==> src/rtl/y86_pkg.sv <==
// Shared Y86-64 encoding constants, encoder state type and byte-select helper.
package y86_pkg;

  localparam logic [3:0] I_HALT   = 4'h0;
  localparam logic [3:0] I_NOP    = 4'h1;
  localparam logic [3:0] I_CMOV   = 4'h2;
  localparam logic [3:0] I_IRMOV  = 4'h3;
  localparam logic [3:0] I_RMMOV  = 4'h4;
  localparam logic [3:0] I_MRMOV  = 4'h5;
  localparam logic [3:0] I_OP     = 4'h6;
  localparam logic [3:0] I_JXX    = 4'h7;
  localparam logic [3:0] I_CALL   = 4'h8;
  localparam logic [3:0] I_RET    = 4'h9;
  localparam logic [3:0] I_PUSH   = 4'hA;
  localparam logic [3:0] I_POP    = 4'hB;

  localparam logic [3:0] REG_NONE = 4'hF;

  typedef enum logic [1:0] {
    IDLE = 2'd0,
    EMIT = 2'd1,
    STOP = 2'd2
  } y86_enc_state_t;

  // Byte idx of an encoded instruction: opcode, optional register byte, then valC little-endian.
  function automatic logic [7:0] instr_byte(
    input logic [3:0]  icode,
    input logic [3:0]  ifun,
    input logic [3:0]  ra,
    input logic [3:0]  rb,
    input logic [63:0] valc,
    input logic        has_regs,
    input logic        has_valc,
    input logic [3:0]  idx
  );
    logic [2:0]  vidx;
    logic [63:0] shifted;
    vidx    = 3'(idx - (has_regs ? 4'd2 : 4'd1));
    shifted = valc >> {vidx, 3'b000};
    if (idx == 4'd0) begin
      return {icode, ifun};
    end else if (has_regs && (idx == 4'd1)) begin
      return {ra, rb};
    end else if (has_valc) begin
      return shifted[7:0];
    end else begin
      return 8'h00;
    end
  endfunction

endpackage

==> src/rtl/y86_instr_encoder_if.sv <==
// Instruction input handshake plus instruction-memory byte write port.
interface y86_instr_encoder_if #(
  parameter int unsigned ADDR_W = 64
);
  logic              in_valid;
  logic              in_ready;
  logic [3:0]        in_icode;
  logic [3:0]        in_ifun;
  logic [3:0]        in_rA;
  logic [3:0]        in_rB;
  logic [63:0]       in_valC;
  logic              wr_en;
  logic [ADDR_W-1:0] wr_addr;
  logic [7:0]        wr_data;

  modport master (
    output in_valid, in_icode, in_ifun, in_rA, in_rB, in_valC,
    input  in_ready, wr_en, wr_addr, wr_data
  );

  modport slave (
    input  in_valid, in_icode, in_ifun, in_rA, in_rB, in_valC,
    output in_ready, wr_en, wr_addr, wr_data
  );
endinterface

==> src/rtl/y86_instr_len.sv <==
// Instruction length and field-presence lookup by icode; shared with the fetch stage.
module y86_instr_len
  import y86_pkg::*;
(
  input  logic [3:0] icode,
  output logic [3:0] len,
  output logic       has_regs,
  output logic       has_valc,
  output logic       valid
);

  // Length table: opcode byte, plus register byte, plus 8 bytes of valC where present.
  always_comb begin
    len      = 4'd0;
    has_regs = 1'b0;
    has_valc = 1'b0;
    valid    = 1'b0;
    case (icode)
      I_HALT, I_NOP, I_RET: begin
        len   = 4'd1;
        valid = 1'b1;
      end
      I_CMOV, I_OP, I_PUSH, I_POP: begin
        len      = 4'd2;
        has_regs = 1'b1;
        valid    = 1'b1;
      end
      I_IRMOV, I_RMMOV, I_MRMOV: begin
        len      = 4'd10;
        has_regs = 1'b1;
        has_valc = 1'b1;
        valid    = 1'b1;
      end
      I_JXX, I_CALL: begin
        len      = 4'd9;
        has_valc = 1'b1;
        valid    = 1'b1;
      end
      default: begin
        len      = 4'd0;
        has_regs = 1'b0;
        has_valc = 1'b0;
        valid    = 1'b0;
      end
    endcase
  end

endmodule

==> src/rtl/y86_instr_encoder.sv <==
// Y86-64 instruction encoder: serialises one accepted instruction into
// consecutive instruction-memory byte writes, one byte per clock.
module y86_instr_encoder
  import y86_pkg::*;
#(
  parameter int unsigned       ADDR_W     = 64,
  parameter int unsigned       MEM_SIZE   = 1024,
  parameter logic [ADDR_W-1:0] START_ADDR = {ADDR_W{1'b0}}
) (
  input  logic               clk,
  input  logic               rst_n,
  y86_instr_encoder_if.slave bus,
  output logic [ADDR_W-1:0]  next_pc,
  output logic               halted,
  output logic               mem_error,
  output logic               instr_invalid,
  output logic [31:0]        instr_count
);

  localparam logic [ADDR_W:0] MEM_LIMIT = (ADDR_W+1)'(MEM_SIZE);

  y86_enc_state_t    state_r;
  logic [3:0]        icode_r;
  logic [3:0]        ifun_r;
  logic [3:0]        ra_r;
  logic [3:0]        rb_r;
  logic [63:0]       valc_r;
  logic [3:0]        len_r;
  logic              regs_r;
  logic              valc_en_r;
  logic [3:0]        idx_r;
  logic              wr_en_r;
  logic [ADDR_W-1:0] wr_addr_r;
  logic [7:0]        wr_data_r;
  logic [ADDR_W-1:0] next_pc_r;
  logic              halted_r;
  logic              mem_error_r;
  logic              instr_invalid_r;
  logic [31:0]       instr_count_r;

  logic [3:0]        len_s;
  logic              has_regs_s;
  logic              has_valc_s;
  logic              valid_s;
  logic              accept_s;
  logic              overrun_s;
  logic [ADDR_W-1:0] emit_addr_s;
  logic [7:0]        emit_byte_s;

  y86_instr_len u_len (
    .icode    (bus.in_icode),
    .len      (len_s),
    .has_regs (has_regs_s),
    .has_valc (has_valc_s),
    .valid    (valid_s)
  );

  assign accept_s    = bus.in_valid && (state_r == IDLE);
  // One extra bit so an instruction ending near the top of the address space cannot wrap past the check.
  assign overrun_s   = ({1'b0, next_pc_r} + {{(ADDR_W-3){1'b0}}, len_s}) > MEM_LIMIT;
  assign emit_addr_s = next_pc_r + {{(ADDR_W-4){1'b0}}, idx_r};
  assign emit_byte_s = instr_byte(icode_r, ifun_r, ra_r, rb_r, valc_r, regs_r, valc_en_r, idx_r);

  // Accept/emit/stop sequencing with every output held in a register.
  always_ff @(posedge clk or negedge rst_n) begin
    if (!rst_n) begin
      state_r         <= IDLE;
      icode_r         <= 4'h0;
      ifun_r          <= 4'h0;
      ra_r            <= REG_NONE;
      rb_r            <= REG_NONE;
      valc_r          <= 64'd0;
      len_r           <= 4'd0;
      regs_r          <= 1'b0;
      valc_en_r       <= 1'b0;
      idx_r           <= 4'd0;
      wr_en_r         <= 1'b0;
      wr_addr_r       <= {ADDR_W{1'b0}};
      wr_data_r       <= 8'h00;
      next_pc_r       <= START_ADDR;
      halted_r        <= 1'b0;
      mem_error_r     <= 1'b0;
      instr_invalid_r <= 1'b0;
      instr_count_r   <= 32'd0;
    end else begin
      instr_invalid_r <= 1'b0;
      case (state_r)
        IDLE: begin
          wr_en_r <= 1'b0;
          if (accept_s) begin
            if (!valid_s) begin
              instr_invalid_r <= 1'b1;
            end else if (overrun_s) begin
              mem_error_r <= 1'b1;
              state_r     <= STOP;
            end else begin
              icode_r   <= bus.in_icode;
              ifun_r    <= bus.in_ifun;
              ra_r      <= bus.in_rA;
              rb_r      <= bus.in_rB;
              valc_r    <= bus.in_valC;
              len_r     <= len_s;
              regs_r    <= has_regs_s;
              valc_en_r <= has_valc_s;
              idx_r     <= 4'd0;
              state_r   <= EMIT;
            end
          end
        end
        EMIT: begin
          wr_en_r   <= 1'b1;
          wr_addr_r <= emit_addr_s;
          wr_data_r <= emit_byte_s;
          // The last byte goes out on the same edge that retires the instruction.
          if (idx_r == (len_r - 4'd1)) begin
            next_pc_r     <= next_pc_r + {{(ADDR_W-4){1'b0}}, len_r};
            instr_count_r <= instr_count_r + 32'd1;
            if (icode_r == I_HALT) begin
              halted_r <= 1'b1;
              state_r  <= STOP;
            end else begin
              state_r <= IDLE;
            end
          end else begin
            idx_r <= idx_r + 4'd1;
          end
        end
        STOP: begin
          wr_en_r <= 1'b0;
        end
        default: begin
          wr_en_r <= 1'b0;
          state_r <= IDLE;
        end
      endcase
    end
  end

  assign bus.in_ready  = (state_r == IDLE);
  assign bus.wr_en     = wr_en_r;
  assign bus.wr_addr   = wr_addr_r;
  assign bus.wr_data   = wr_data_r;
  assign next_pc       = next_pc_r;
  assign halted        = halted_r;
  assign mem_error     = mem_error_r;
  assign instr_invalid = instr_invalid_r;
  assign instr_count   = instr_count_r;

endmodule

==> src/flat_wrapper.sv <==
// flat-port wrapper written by rule: the top's interface ports become plain ports
module y86_instr_encoder_flat import y86_pkg::*;
#(
  parameter int unsigned       ADDR_W     = 64,
  parameter int unsigned       MEM_SIZE   = 1024,
  parameter logic [ADDR_W-1:0] START_ADDR = {ADDR_W{1'b0}}
)
  (clk, rst_n, next_pc, halted, mem_error, instr_invalid, instr_count, bus_in_valid, bus_in_icode, bus_in_ifun, bus_in_rA, bus_in_rB, bus_in_valC, bus_in_ready, bus_wr_en, bus_wr_addr, bus_wr_data);
  y86_instr_encoder_if #(.ADDR_W(ADDR_W)) bus_i ();
  input  logic clk;
  input  logic rst_n;
  output logic [ADDR_W-1:0] next_pc;
  output logic halted;
  output logic mem_error;
  output logic instr_invalid;
  output logic [31:0] instr_count;
  input wire logic [$bits(bus_i.in_valid)-1:0] bus_in_valid;
  input wire logic [$bits(bus_i.in_icode)-1:0] bus_in_icode;
  input wire logic [$bits(bus_i.in_ifun)-1:0] bus_in_ifun;
  input wire logic [$bits(bus_i.in_rA)-1:0] bus_in_rA;
  input wire logic [$bits(bus_i.in_rB)-1:0] bus_in_rB;
  input wire logic [$bits(bus_i.in_valC)-1:0] bus_in_valC;
  output wire logic [$bits(bus_i.in_ready)-1:0] bus_in_ready;
  output wire logic [$bits(bus_i.wr_en)-1:0] bus_wr_en;
  output wire logic [$bits(bus_i.wr_addr)-1:0] bus_wr_addr;
  output wire logic [$bits(bus_i.wr_data)-1:0] bus_wr_data;
  assign bus_i.in_valid = bus_in_valid;
  assign bus_i.in_icode = bus_in_icode;
  assign bus_i.in_ifun = bus_in_ifun;
  assign bus_i.in_rA = bus_in_rA;
  assign bus_i.in_rB = bus_in_rB;
  assign bus_i.in_valC = bus_in_valC;
  assign bus_in_ready = bus_i.in_ready;
  assign bus_wr_en = bus_i.wr_en;
  assign bus_wr_addr = bus_i.wr_addr;
  assign bus_wr_data = bus_i.wr_data;
  y86_instr_encoder #(.ADDR_W(ADDR_W), .MEM_SIZE(MEM_SIZE), .START_ADDR(START_ADDR)) u_core (.clk(clk), .rst_n(rst_n), .bus(bus_i), .next_pc(next_pc), .halted(halted), .mem_error(mem_error), .instr_invalid(instr_invalid), .instr_count(instr_count));
endmodule
==> config.mk <==
export PLATFORM = asap7
export DESIGN_NAME = y86_instr_encoder_flat
export DESIGN_NICKNAME = d
export VERILOG_FILES = /design/src/rtl/y86_pkg.sv /design/src/rtl/y86_instr_encoder_if.sv /design/src/rtl/y86_instr_len.sv /design/src/rtl/y86_instr_encoder.sv /design/src/flat_wrapper.sv
export SDC_FILE = /design/constraint.sdc
export NUM_CORES = 1
export LEC_CHECK = 0
export BUFFER_PORTS_ARGS = -buffer_cell BUFx2_ASAP7_75t_R
export CELL_PAD_IN_SITES_DETAIL_PLACEMENT = 1
export CELL_PAD_IN_SITES_GLOBAL_PLACEMENT = 1
export CORE_MARGIN = 2
export CORE_UTILIZATION = 52
export CORNER = BC
export CTS_BUF_LIST = BUFx8_ASAP7_75t_R
export DETAILED_ROUTE_END_ITERATION = 10
export PLACE_DENSITY = 0.86
export RECOVER_POWER = 25
export SLEW_MARGIN = 20
export SYNTH_ARGS = -nofsm -noshare
export SYNTH_HDL_FRONTEND = slang
export SYNTH_HIERARCHICAL = 1
export SYNTH_MINIMUM_KEEP_SIZE = 0
export SYNTH_SLANG_ARGS = --single-unit
==> constraint.sdc <==
# times in ps, capacitances in fF
create_clock -name clk -period 930 [get_ports clk]
set_clock_uncertainty 20 [all_clocks]
set_input_delay 93 -clock clk [delete_from_list [all_inputs] [get_ports clk]]
set_output_delay 93 -clock clk [all_outputs]
set_load 1 [all_outputs]
# == After elaboration in Yosys (flattened, before gate mapping) ==
# Cells that the tools add are included.
# word_totals
regBits,264
inputBits,83
output_inout_bits,173
word_cells,92
# op_classes
add_sub_neg,7
magnitude_cmp,1
eq_ne,20
n_shift,1
n_mux,23
bitwise_logic,2
n_reduce_logical,20
# op_table
operator,count
$add 64x4->64,2
$add 64x4->65,1
$gt 65x11->1 const B,1
$shr 64x6->8,1
$add 32x1->32 const B,1
$mux 8,3
$eq 4x3->1 const B,4
$eq 4x4->1 const B,4
$mux 4,4
$pmux 4 s4,1
$logic_not 4->1,3
$mux 2,6
$reduce_and 4->1,3
$reduce_or 12->1,1
$eq 4x1->1 const B,2
$eq 4x2->1 const B,2
$pmux 4 s2,1
$mux 1,7
$reduce_or 7->1,1
$ne 2x1->1 const B,3
$pmux 2 s3,1
$reduce_or 3->1,2
$reduce_and 5->1,1
$reduce_or 5->1,1
other kinds (15),18

# == Longest topological paths before layout ==
# Gate-level depths: netlist of the first run.
# logic_depth
depth_word,9
ltp_mapped,19

# == Hierarchy ==
# The synthesis of the first run kept the hierarchy.
# modules_own_cells
module,n_inst,cells_each,area_each_um2,seq_area_each_um2
y86_instr_encoder,1,1825,245.294,100.077
y86_instr_len,1,17,1.429,0.000

# == Least setup slack after synthesis of the first run ==
# Ideal clock, no wire load.
# synth_path
kind,input-to-reg
start,input port bus_in_icode[0]
end,register u_core.valc_r[22]
setup_time_ps,14.6
arrival_time_ps,446.3
required_ps,895.4
path_slack_ps,449.0
stages,18
path_buffers,5
cell_sequence,AND2x4 > AO21x1 > AO21x2 > BUFx2 > XNOR2x2 > AND2x2 > AO32x1 > BUFx3 > BUFx3 > AND4x1 > OA22x2 > AND5x1 > AND3x1 > AND4x2 > BUFx3 > BUFx2 > AO21x1 > OA21x2
# synth_between
elab_chain_cells,7
word_cells_on_any_way,23
cone_classes,add/sub: 1; order compare: 1; eq/ne: 11; mux: 2; bitwise: 1; reduce/logical: 7
# synth_rtl
element,line_no,rtl
from (decl),flat_wrapper.sv:18,input wire logic [$bits(bus_i.in_icode)-1:0] bus_in_icode;
$eq 4x2->1 (tied with other cells),y86_instr_len.sv:18,case (icode)
$reduce_or 4->1 (tied with other cells),--,
$pmux 4 s4 (*),y86_instr_len.sv:18,
via u_core.len_s[3],y86_instr_encoder.sv:41,logic [3:0] len_s;
$add 64x4->65 (*),y86_instr_encoder.sv:60,"assign overrun_s = ({1'b0, next_pc_r} + {{(ADDR_W-3){1'b0}}, len_s}) > MEM_LIMIT;"
$gt 65x11->1 (*),y86_instr_encoder.sv:60,
$not 1->1 (no source line) (*),--,
$reduce_and 4->1 (no source line) (*),--,
to (signal assigned),y86_instr_encoder.sv:101,valc_r <= bus.in_valC;
to (decl),y86_instr_encoder.sv:27,logic [63:0] valc_r;
# The timed path passes the listed nets; every way through them passes the cells marked *.
# A chain may end at the register's enable or synchronous reset.

# == Final worst setup path of the first run ==
# layout_path
start,input port bus_in_icode[1]
end,register u_core.ifun_r[3]
# layout_between
elab_chain_cells,7
word_cells_on_any_way,23
cone_classes,add/sub: 1; order compare: 1; eq/ne: 11; mux: 2; bitwise: 1; reduce/logical: 7
# layout_rtl
element,line_no,rtl
$eq 4x2->1 (tied with other cells),y86_instr_len.sv:18,
$reduce_or 4->1 (tied with other cells),--,
$pmux 4 s4,y86_instr_len.sv:18,
$add 64x4->65,y86_instr_encoder.sv:60,
$gt 65x11->1,y86_instr_encoder.sv:60,
$not 1->1 (no source line),--,
$reduce_and 4->1 (no source line) (*),--,
to (signal assigned),y86_instr_encoder.sv:98,ifun_r <= bus.in_ifun;
to (decl),y86_instr_encoder.sv:24,logic [3:0] ifun_r;
# Every way passes the cells marked *; elsewhere a longest branch is shown, timed or not.

==> impl_results.md, run 1 <==
* Mapped Cells at 1,842
* R2R setup slack at 372 ps
* RR Startpoint: u_core/next_pc[1]$_DFFE_PN0P_
* Sequential fraction of the synthesis area at 40.6%
* Hold Path Depth at 2
* Min Clock Period, post-route at 561 ps
* Final Max Tran Viols at 0
* Routed WL at 7170 microns
* Worst hold start: bus_in_valid
* Clk pwr share at 58.8%
* Full die area at 665 sq um
* Final Cycle Share at 60.4%
* CTS root buffer: BUFx8
* CTS tree: built
* Total Power at 0.642 mW
* Sw Ratio at 29.5%
* Commonest cells after routing, fill and taps aside: INVx1, DFFASRHQNx1, TIEHIx1
* Io pins at 256
* CTS sink cnt at 264
* First-pass GRT wire length at 10,600 microns
* Final setup fails at 0
* Largest net degree at the start of global routing at 101
* Storage cell area at 100 sq um
* Unique cell type count in the Yosys netlist at 44
* Share of total power in sequential cells at 36.0%
* WL/cell at 2.92 microns
* Most common cell after layout, fill and taps aside: INVx1
* FF+latch count, synth at 264
* Area of the multi-input gates at 124 sq um
* Gp weighted congestion at 0.652
* Main flop type after synthesis: DFFASRHQNx1
* FMAX at 1780 MHz
* Dpl hpwl at 5380 microns
* Filler cell count at 3,528
* Die height at 25.8 microns
* Drt drc at 0
* Setup TNS at 0 ps
* Switch Pwr at 0.189 mW
* Longest Clk Path Bufs at 3
* Worst IR Drop VDD at 2490 uV
* Status: completed
* R2R depth at 12
* RSZ-0062 raised after global routing: false
* Core region area at 469 sq um
* Detailed-route via count at 19,606
* Routed wl M4 at 1130 microns
* Antenna Nets Post-Route at 0
* Share of cells above drive strength 1 at 32.7%
* Worst-Skew Late Latency at 69 ps
* CTS resizes at 0
* Setup Buffers After CTS at 0
* Setup CP Type: in2reg
* Wire length on M3 at 3270 microns
* HP Class: in2reg
* Area growth syn-to-layout at 14.2%
* Synthesized area per cell at 0.134 sq um
* Drt first pass iters at 6
* Logic pwr share at 5.2%
* Die W at 25.8 microns
* Drt initial violations at 577
* Slew HR at 23.7%
* Post-CTS Hold Buffers at 0
* CP startpoint kind: input port
* Vias in the first global route at 17,665
* Leakage Power at 162 nW
* CP arrival at 593 ps
* Final #Nets at 2,360
* Asr flop ratio synth at 100%
* Final Hold Viols at 0
* Tightest Pin Transition at 244 ps
* M2 WL at 2540 microns
* Antenna cells at 0
* Crit end category: register
* GRT Util Overall at 12.4%
* Gr ovfl total at 0
* Worst path required time at 962 ps
* PD cells at 2280 nW/um^2
* Critical R2R Capture: u_core/ifun_r[3]$_DFFE_PN0P_
* Pint at 0.452 mW
* # rows at 80
* Hold Path End: u_core/instr_invalid$_DFF_PN0_
* Syn. warnings at 34
* Maxcap violations at 0
* Worst-path clk slew at 13 ps
* H-tree Lvls at 1
* Input/output buffers at 255
* Initial Utilization at 52.6%
* Final Util at 60.1%
* Vias/cell at 7.98
* Largest fanout on the critical path at 86
* Syn Std Cell Area at 247 sq um
* CTS Buf Count at 31
## power by group through the flow
stage	combinational, mW	clock [mW]	sequential (mW)
3_5_place_dp	0.0329	0	0.237
2_1_floorplan	0.0147	0	0.237
5_1_grt	0.0356	0.393	0.231
4_1_cts	0.0329	0.379	0.231
6_report	0.0333	0.377	0.231
3_3_place_gp	0.0327	0	0.237
## cells by family after synthesis
logic type,count (synthesis),share of synthesized area (%)
and+or+nand+nor,556,21.5
AOI/OAI and AO/OA,441,18.4
buffers and inverters,420,9.09
DFF,264,40.6
xor gates and xnor gates,151,9.83
adders and majority gates,8,0.544
other,2,0.0355
## state kept, by name, summed over array words and instances (netlist names), 2 cells and up
name                count
u_core/ifun_r           4
u_core/state_r          2
u_core/icode_r          4
u_core/bus.wr_addr     64
u_core/instr_count     32
u_core/idx_r            4
u_core/len_r            4
u_core/valc_r          64
u_core/rb_r             4
u_core/ra_r             4
u_core/next_pc         64
u_core/bus.wr_data      8
## cell type report
| class | count | area share [%] |
|---|---|---|
| repair buffers | 266 | 7.09 |
| inverters | 289 | 4.49 |
| flip-flops and latches | 264 | 35.5 |
| multi-input cells | 1156 | 44.2 |
| clock buffers | 43 | 2.67 |
| clock inverters | 14 | 0.300 |
| well taps | 160 | 1.66 |
| tie cells | 265 | 4.11 |
## per-layer routing
metal	vias to the layer above	share of wire, %	GRT usage [%]
M1	6746	-	-
M7	-	0	0
M2	10968	35	28.4
M5	4	3.1	2.53
M4	242	16	6.50
M3	1646	46	23.6
M6	0	0.042	0
## worst max-delay path: stages
cell and delay [ps]:
BUFx2 18, AND2x4 17, AO21x1 16, AO21x2 23, XNOR2x2 22, AND2x2 16, AO32x1 18, BUFx3 50
AND4x1 50, NOR2x1 11, OR5x1 35, OR4x1 41, NOR3x2 15, BUFx3 48, AO21x1 30, OA21x2 17
## cells in the mapped netlist, types with 2 or more instances
cell type | n | area [sq um]
NAND2x1 | 46 | 4.02
AO221x1 | 10 | 1.46
AND2x2 | 66 | 5.77
OA21x2 | 112 | 11.4
XOR2x2 | 3 | 0.481
AOI211x1 | 5 | 0.875
OR5x1 | 24 | 2.80
AND4x1 | 23 | 2.35
OR2x2 | 47 | 4.11
FAx1 | 4 | 0.816
AND3x1 | 64 | 5.60
AOI22x1 | 4 | 0.583
NOR2x2 | 2 | 0.292
XNOR2x2 | 145 | 23.3
AO32x1 | 2 | 0.233
OR4x1 | 83 | 8.47
AO22x1 | 5 | 0.656
NOR2x1 | 67 | 5.86
BUFx2 | 115 | 8.38
AND5x1 | 9 | 1.05
OA22x2 | 2 | 0.292
OR3x1 | 100 | 8.75
XNOR2x1 | 3 | 0.525
MAJx2 | 4 | 0.525
INVx1 | 289 | 12.6
NAND3x1 | 11 | 1.76
DFFASRHQNx1 | 264 | 100
BUFx3 | 16 | 1.40
OA211x2 | 38 | 4.43
OAI21x1 | 36 | 4.20
AO21x1 | 204 | 17.8
OAI22x1 | 3 | 0.437
NOR3x1 | 12 | 1.92
AO31x2 | 3 | 0.700
AOI21x1 | 12 | 1.40
## per-stage QoR
step	setup WS (ps)	std cells	hold WS, ps	area, sq um
after floorplan	449	2105	16.9	258
after global placement	331	2397	18.0	273
after detailed placement	330	2397	18.1	273
after CTS	398	2454	13.0	281
after global routing	374	2457	10.5	282
final	369	2457	16.2	282
## worst max-delay path by stage
stage	start	to	slack, ps	depth (start not counted)
2_1_floorplan	bus_in_icode[0]	u_core/valc_r[22]$_DFFE_PN0P_	449	18
4_1_cts	bus_in_icode[1]	u_core/rb_r[1]$_DFFE_PN1P_	398	15
3_3_place_gp	bus_in_icode[1]	u_core/valc_r[10]$_DFFE_PN0P_	331	15
5_1_grt	u_core/next_pc[1]$_DFFE_PN0P_	u_core/valc_r[10]$_DFFE_PN0P_	374	12
3_5_place_dp	bus_in_icode[1]	u_core/valc_r[24]$_DFFE_PN0P_	330	15
6_report	bus_in_icode[1]	u_core/ifun_r[3]$_DFFE_PN0P_	369	16
(Power assumes the default switching activity.)
==> run 2, diff against run 1 <==
ABC_AREA = 1   (was default)
CORE_UTILIZATION = 44   (was 52)
PLACE_DENSITY = 0.77   (was 0.86)
clock period = 475 ps   (was 930 ps; I/O delays follow)
==> impl_results.md, run 2 <==
* CTS root buffer: BUFx8
* Min Clock Period, post-route at 469 ps
* Dpl hpwl at 6430 microns (+20%)
* Full die area at 833 sq um (+25%)
* Share of cells above drive strength 1 at 31.3% (-1.4 points)
* CTS sink cnt at 264 (unchanged)
* Post-route cell area at 327 sq um (+16%)
* Asr flop ratio synth at 100% (unchanged)
* Die height at 28.9 microns (+12%)
* Top cell type's share of synthesized area at 36.8% (-3.8 points)
* Synthesized area per cell at 0.134 sq um (+0.37%)
* Hold Path End: u_core/valc_r[29]$_DFFE_PN0P_
* Clk pwr share at 52.7% (-6.1 points)
* Commonest cells after routing, fill and taps aside: BUFx2, INVx1, DFFASRHQNx1, TIEHIx1, NOR2x1
* Worst path required time at 513 ps (-448 ps)
* Final setup fails at 0 (unchanged)
* Area contributors post-synth: DFFASRHQNx1, XOR2x2, NOR2x1
* Most common cell after layout, fill and taps aside: BUFx2
* Tightest Pin Transition at 337 ps (+93.2 ps)
* Largest fanout on the critical path at 20 (-77%)
* Final Hold Viols at 0 (unchanged)
* Main flop type after synthesis: DFFASRHQNx1
* Non-Filler Instances at 2,947 (+20%)
* Worst-Skew Late Latency at 66 ps (-3 ps)
* Synth area leader: DFFASRHQNx1
* M2 WL at 3090 microns (+22%)
* CTS tree: built
* Sequential fraction of the synthesis area at 36.8% (-3.8 points)
* Unique cell type count in the Yosys netlist at 41 (-6.8%)
* Leakage Power at 194 nW (+20%)
* R2R depth at 18 (+6)
* Die W at 28.9 microns (+12%)
* RSZ-0062 raised after global routing: false
* Failing checks: slew limit
* FF+latch count, synth at 264 (unchanged)
* Worst-path clk slew at 12 ps (about the same)
* PD cells at 4170 nW/um^2 (+83%)
* Gr ovfl total at 0 (unchanged)
* Placed cells at 2,663 (+11%)
* Io pins at 256 (unchanged)
* Setup CP Type: reg2reg
* RR Startpoint: u_core/next_pc[8]$_DFFE_PN0P_
* Hold slack final at 3.33 ps (-12.9 ps)
* Logic pwr share at 7.6% (+2.4 points)
* Input/output buffers at 255 (unchanged)
* Worst hold start: bus_in_valC[29]
* Final Max Tran Viols at 46 (+46)
* # rows at 91 (+14%)
* Setup Buffers After CTS at 0 (unchanged)
* Vias in the first global route at 19,886 (+13%)
* Largest net degree at the start of global routing at 92 (-8.9%)
* H-tree Lvls at 2 (+1)
* Status: complete, but fails checks
* Slew HR at -5.43% (-29 points)
* Final Cycle Share at 98.6%
* Total Power at 1.36 mW (+110%)
* Routed WL at 8550 microns (+19%)
* Hold Path Depth at 5 (+3)
* Drt first pass iters at 4 (-2)
* Drt drc at 0 (unchanged)
* FMAX at 2130 MHz
* Filler cell count at 4,428 (+26%)
* First-pass GRT wire length at 12,400 microns (+17%)
* Antenna cells at 0 (unchanged)
* CP startpoint kind: register
* Critical R2R Capture: u_core/valc_r[5]$_DFFE_PN0P_
* Longest Clk Path Bufs at 3 (unchanged)
* Area growth syn-to-layout at 20.3%
* Core region area at 609 sq um (+30%)
* Routed wl M4 at 1110 microns (-1.9%)
* Maxcap violations at 0 (unchanged)
* GRT Util Overall at 12.0% (-0.40 points)
* CP arrival at 507 ps (-86 ps)
* Syn Std Cell Area at 272 sq um (+10%)
* Crit end category: register
* Mapped Cells at 2,024 (+9.9%)
* Detailed-route via count at 21,379 (+9.0%)
* HP Class: in2reg
* WL/cell at 2.90 microns (-0.60%)
* Post-synth top cells: INVx1, DFFASRHQNx1, NOR2x1, NAND2x1, XOR2x2
* Cell with the most instances after synthesis: INVx1
* Pint at 0.972 mW (+120%)
* Vias/cell at 7.25 (-9.1%)
* Initial Utilization at 44.7% (-7.9 points)
* CTS Buf Count at 35 (+13%)
* Setup TNS at 0 ps (unchanged)
* Switch Pwr at 0.392 mW (+110%)
* Final #Nets at 2,829 (+20%)
* Worst IR Drop VDD at 2400 uV (-3.5%)
* Drt initial violations at 365 (-37%)
* Gp weighted congestion at 0.649 (-0.51%)
* Share of total power in sequential cells at 39.6% (+3.6 points)
* R2R setup slack at 6 ps (-365 ps)
* Cell Area, Placed at 303 sq um (+11%)
* Sw Ratio at 28.7% (-0.76 points)
* Wire length on M3 at 4090 microns (+25%)
* Antenna Nets Post-Route at 0 (unchanged)
* Syn. warnings at 34 (unchanged)
-- run 2: final cells by class --
type	instances	area, sq um	area share (%)
multi-input combinational	1356	150	45.9
sequential	264	100	30.6
timing repair buffer	516	38.7	11.8
inverter	304	13.4	4.10
tie	265	11.6	3.54
clock buffer	40	7.00	2.14
tap	182	5.31	1.62
clock inverter	20	1.11	0.339
-- run 2: timing repair --
action,CTS,global route
endpoints found under the hold margin,155,0
hold buffers,224,0
resized for setup,0,2
endpoints found under the setup margin,0,15
-- run 2: how the worst max path moves through the flow --
stage,from,slack [ps],to
after floorplan,bus_in_icode[2],34,u_core/valc_r[22]$_DFFE_PN0P_
after global placement,bus_in_icode[3],10,u_core/icode_r[1]$_DFFE_PN0P_
after detailed placement,bus_in_icode[3],6,u_core/valc_r[37]$_DFFE_PN0P_
after CTS,u_core/next_pc[6]$_DFFE_PN0P_,20,u_core/valc_r[37]$_DFFE_PN0P_
after global routing,u_core/next_pc[8]$_DFFE_PN0P_,5,u_core/valc_r[5]$_DFFE_PN0P_
final,u_core/next_pc[8]$_DFFE_PN0P_,6,u_core/valc_r[5]$_DFFE_PN0P_
-- run 2: metrics by stage --
stage | setup WS, ps | utilization (%)
after floorplan | 34.3 | -
after global placement | 10.2 | 49.7
after detailed placement | 6.29 | 49.7
after CTS | 20.4 | 53.7
after global routing | 5.28 | 53.7
final | 6.43 | 53.7
-- run 2: logic make-up (layout without fill, tap and decap cells) --
family | Yosys count | in the layout | synth area share [%]
compound gates | 371 | 371 | 14.8
xor+xnor | 171 | 171 | 10.1
fa+ha+maj | 4 | 4 | 0.300
buf+inv | 402 | 880 | 8.16
flops | 264 | 264 | 36.8
other cells | 2 | 265 | 0.0322
simple gates | 810 | 810 | 29.9
-- run 2: per-layer routing --
| metal | global-route usage, % | vias to the layer above | share of wire, % |
|---|---|---|---|
| M1 | - | 7572 | - |
| M2 | 27.2 | 12161 | 36 |
| M3 | 24.3 | 1443 | 48 |
| M4 | 4.59 | 201 | 13 |
| M5 | 2.29 | 2 | 2.9 |
| M6 | 0 | 0 | 0.035 |
| M7 | 0 | - | 0 |
-- run 2: power by group through the flow --
stage	combinational [mW]	sequential, mW	clock, mW
after floorplan	0.0324	0.552	0
after global placement	0.0722	0.553	0
after detailed placement	0.0725	0.553	0
after CTS	0.102	0.540	0.724
after global routing	0.110	0.540	0.752
final	0.104	0.541	0.719
-- run 2: critical path: stages, from the launching register on --
cell	delay [ps]
DFFASRHQNx1	62
NOR2x1	31
NAND2x2	25
NOR2x2	20
NAND2x1	25
NOR2x1	23
NAND2x1	25
XOR2x2	33
NOR2x1	11
NAND2x1	10
NOR2x1	11
NAND2x1	10
NOR2x1	11
NAND2x1	18
NOR2x2	26
BUFx6f	27
NAND3x1	20
BUFx2	20
OAI21x1	8
==> run 3, diff against run 2 <==
CORE_UTILIZATION = 43   (was 44)
PLACE_DENSITY = 0.76   (was 0.77)
SKIP_CTS_REPAIR_TIMING = 1   (was default)
SYNTH_HIERARCHICAL = default   (was 1)
SYNTH_MINIMUM_KEEP_SIZE = default   (was 0)
==> impl_results.md, run 3 <==
* Storage cell area at 98.9 sq um (-1.1%)
* FF+latch count, synth at 261 (-1.1%)
* Filler cell count at 4,699 (+6.1%)
* Worst-path clk slew at 12 ps (about the same)
* Antenna cells at 0 (unchanged)
* Hold Path Depth at 5 (unchanged)
* Largest fanout on the critical path at 79 (+300%)
* Main flop type after synthesis: DFFASRHQNx1
* M2 WL at 3140 microns (+1.4%)
* Pre-CTS WS at 5.60 ps (-0.690 ps)
* Detailed-route via count at 22,457 (+5.0%)
* HP Class: in2reg
* Simple-gate share of the synthesized area at 31.1% (+1.2 points)
* Top cell type's share of synthesized area at 35.9% (-0.85 points)
* Leakage Power at 194 nW (about the same)
* Setup CP Type: reg2reg
* Unique cell type count in the Yosys netlist at 35 (-15%)
* Final Hold Viols at 0 (unchanged)
* Final setup fails at 2 (+2)
* PD cells at 3870 nW/um^2 (-7.3%)
* Compound-cell area share of the yosys netlist at 15.3% (+0.51 points)
* CP startpoint kind: register
* Min Clock Period, post-route at 478 ps (+9.46 ps)
* Vias/cell at 7.08 (-2.5%)
* Failing checks: setup timing
* Total Power at 1.30 mW (-4.6%)
* Core region area at 633 sq um (+4.0%)
* Longest Clk Path Bufs at 3 (unchanged)
* Area share of fa/ha/maj cells after synthesis at 0.371% (+0.071 points)
* Crit end category: register
* Slew HR at 20.0% (+25 points)
* Syn. warnings at 1 (-97%)
* Final worst slack at -3.03 ps (-9.46 ps)
* Share of cells above drive strength 1 at 31.0% (-0.31 points)
* Hold Path End: u_core.valc_r[58]$_DFFE_PN0P_
* Worst hold start: bus_in_valC[58]
* FMAX at 2090 MHz (-2.0%)
* CTS tree: built
* Hold slack final at 2.61 ps (-0.717 ps)
* Vias in the first global route at 19,397 (-2.5%)
* CP dominant cell by count: NAND2x1
* Mapped Cells at 2,169 (+7.2%)
* Commonest cells after routing, fill and taps aside: BUFx2, NAND2x1, INVx1
* Area of the multi-input gates at 154 sq um (+2.7%)
* Asr flop ratio synth at 100% (unchanged)
* Sequential fraction of the synthesis area at 35.9% (-0.85 points)
* Die height at 29.3 microns (+1.5%)
* Sequence of cells on the critical path: OR4x1, NOR2x2, INVx1, OR2x2, NOR2x1, XOR2x2, INVx1, NAND2x1, NOR2x1, NAND2x1, NOR2x1, NAND2x1, NOR3x1, NAND2x2, BUFx24, OAI21x1, NAND2x1, BUFx2
* Syn Std Cell Area at 275 sq um (+1.2%)
* Io pins at 256 (unchanged)
* GRT Util Overall at 11.4% (-0.60 points)
* Status: complete, but fails checks
* Drt drc at 0 (unchanged)
* Area contributors post-synth: DFFASRHQNx1, NAND2x1, XOR2x2
* Input/output buffers at 255 (unchanged)
* Synth area leader: DFFASRHQNx1
* Final Cycle Share at 101% (+2.0 points)
* Worst IR Drop VDD at 2110 uV (-12%)
* Routed wl M4 at 1050 microns (-4.9%)
* Antenna Nets Post-Route at 0 (unchanged)
* Crit-path slowest cell: DFFASRHQNx1
* Largest net degree at the start of global routing at 106 (+15%)
* Drt initial violations at 507 (+39%)
* Initial Utilization at 43.5% (-1.2 points)
* Dpl hpwl at 6720 microns (+4.4%)
* R2R depth at 18 (unchanged)
* Cell with the most instances after synthesis: NAND2x1
* Gr ovfl total at 0 (unchanged)
* Die W at 29.3 microns (+1.5%)
* Drt first pass iters at 4 (unchanged)
* CP arrival at 508 ps (about the same)
* Wire length on M3 at 4440 microns (+8.4%)
* # rows at 93 (+2.2%)
* CTS sink cnt at 261 (-1.1%)
* Most common cell after layout, fill and taps aside: BUFx2
* Largest family of logic cells by synthesized area: simple AND/OR/NAND/NOR gates
* Area growth syn-to-layout at 22.3%
* First-pass GRT wire length at 12,100 microns (-1.8%)
* Slowest stage delay, CP at 56 ps (-5 ps)
* Non-Filler Instances at 3,174 (+7.7%)
* Worst-Skew Late Latency at 65 ps (about the same)
* Tightest Pin Transition at 256 ps (-81.4 ps)
* Gp weighted congestion at 0.640 (-1.3%)
* Placed cells at 2,857 (+7.3%)
* CTS Buf Count at 34 (-2.9%)
* Routed WL at 8980 microns (+5.0%)
* R2R setup slack at -3 ps (-9 ps)
* Maxcap violations at 0 (unchanged)
* CTS root buffer: BUFx8
* Final #Nets at 3,007 (+6.3%)
* WL/cell at 2.83 microns (-2.5%)
* Post-synth top cells: NAND2x1, INVx1, DFFASRHQNx1, NOR2x1, XOR2x2
* Worst path required time at 505 ps (-9 ps)
* Final Max Tran Viols at 0 (-100%)
* Xor/xnor share of the synthesized area at 9.09% (-0.99 points)
* Final Util at 53.2% (-0.56 points)
* Critical R2R Capture: u_core.valc_r[5]$_DFFE_PN0P_
* RR Startpoint: u_core.next_pc[12]$_DFFE_PN0P_
* Full die area at 859 sq um (+3.1%)
* Synthesized area per cell at 0.127 sq um (-5.6%)
* H-tree Lvls at 2 (unchanged)
-- run 3: changes by cell type after synthesis, sizes merged, moves of 9 or more --
cell,delta
AND2,+26
XOR2,-9
NOR2,-11
NAND2,+134
NAND3,-78
INV,+45
-- run 3: per-layer routing --
| metal | share of wire [%] | GRT usage [%] |
|---|---|---|
| M2 | 35 | 25.8 |
| M5 | 3.9 | 3.01 |
| M4 | 12 | 4.07 |
| M3 | 49 | 22.8 |
| M6 | 0 | 0 |
| M7 | 0 | 0 |
-- run 3: kinds of logic after synthesis --
group                      Yosys count
xor gates and xnor gates           156
AOI/OAI and AO/OA                  388
DFF                                261
and+or+nand+nor                    914
other                                1
adders and majority gates            5
buffers and inverters              444
-- run 3: report_power, final --
group          switching (mW)  internal [mW]  total, mW
sequential                  0          0.447      0.447
combinational          0.0640         0.0388      0.103
clock                   0.326          0.426      0.752
total                   0.390          0.912       1.30
-- run 3: worst max-delay path, delay by kind of cell (launching register included) --
family / cells / cell delay, ps
xor+xnor: 1 / 32
buf+inv: 4 / 69
simple gates: 12 / 213
compound gates: 1 / 17
flops: 1 / 56
-- run 3: worst max path at each step --
stage	start	to	slack (ps)
after global routing	u_core.next_pc[6]$_DFFE_PN0P_	u_core.valc_r[5]$_DFFE_PN0P_	-4
after CTS	u_core.next_pc[7]$_DFFE_PN0P_	u_core.valc_r[4]$_DFFE_PN0P_	16
after global placement	bus_in_icode[2]	u_core.valc_r[26]$_DFFE_PN0P_	14
after detailed placement	bus_in_icode[2]	u_core.valc_r[27]$_DFFE_PN0P_	6
final	u_core.next_pc[12]$_DFFE_PN0P_	u_core.valc_r[5]$_DFFE_PN0P_	-3
after floorplan	bus_in_icode[2]	u_core.valc_r[36]$_DFFE_PN0P_	52
-- run 3: metrics by stage --
stage | area (sq um) | setup TNS (ps)
after floorplan | 287 | 0
after global placement | 309 | 0
after detailed placement | 309 | 0
after global routing | 337 | -6.39
final | 337 | -6.03
after CTS | 317 | 0
-- run 3: final cells by class --
| class | count | area share (%) |
|---|---|---|
| Clock inverter | 14 | 0.230 |
| Multi-Input combinational cell | 1463 | 45.8 |
| Sequential cell | 261 | 29.4 |
| Tie cell | 261 | 3.39 |
| Clock buffer | 44 | 2.29 |
| Timing Repair Buffer | 549 | 12.4 |
| Inverter | 349 | 4.57 |
| Tap cell | 233 | 2.02 |
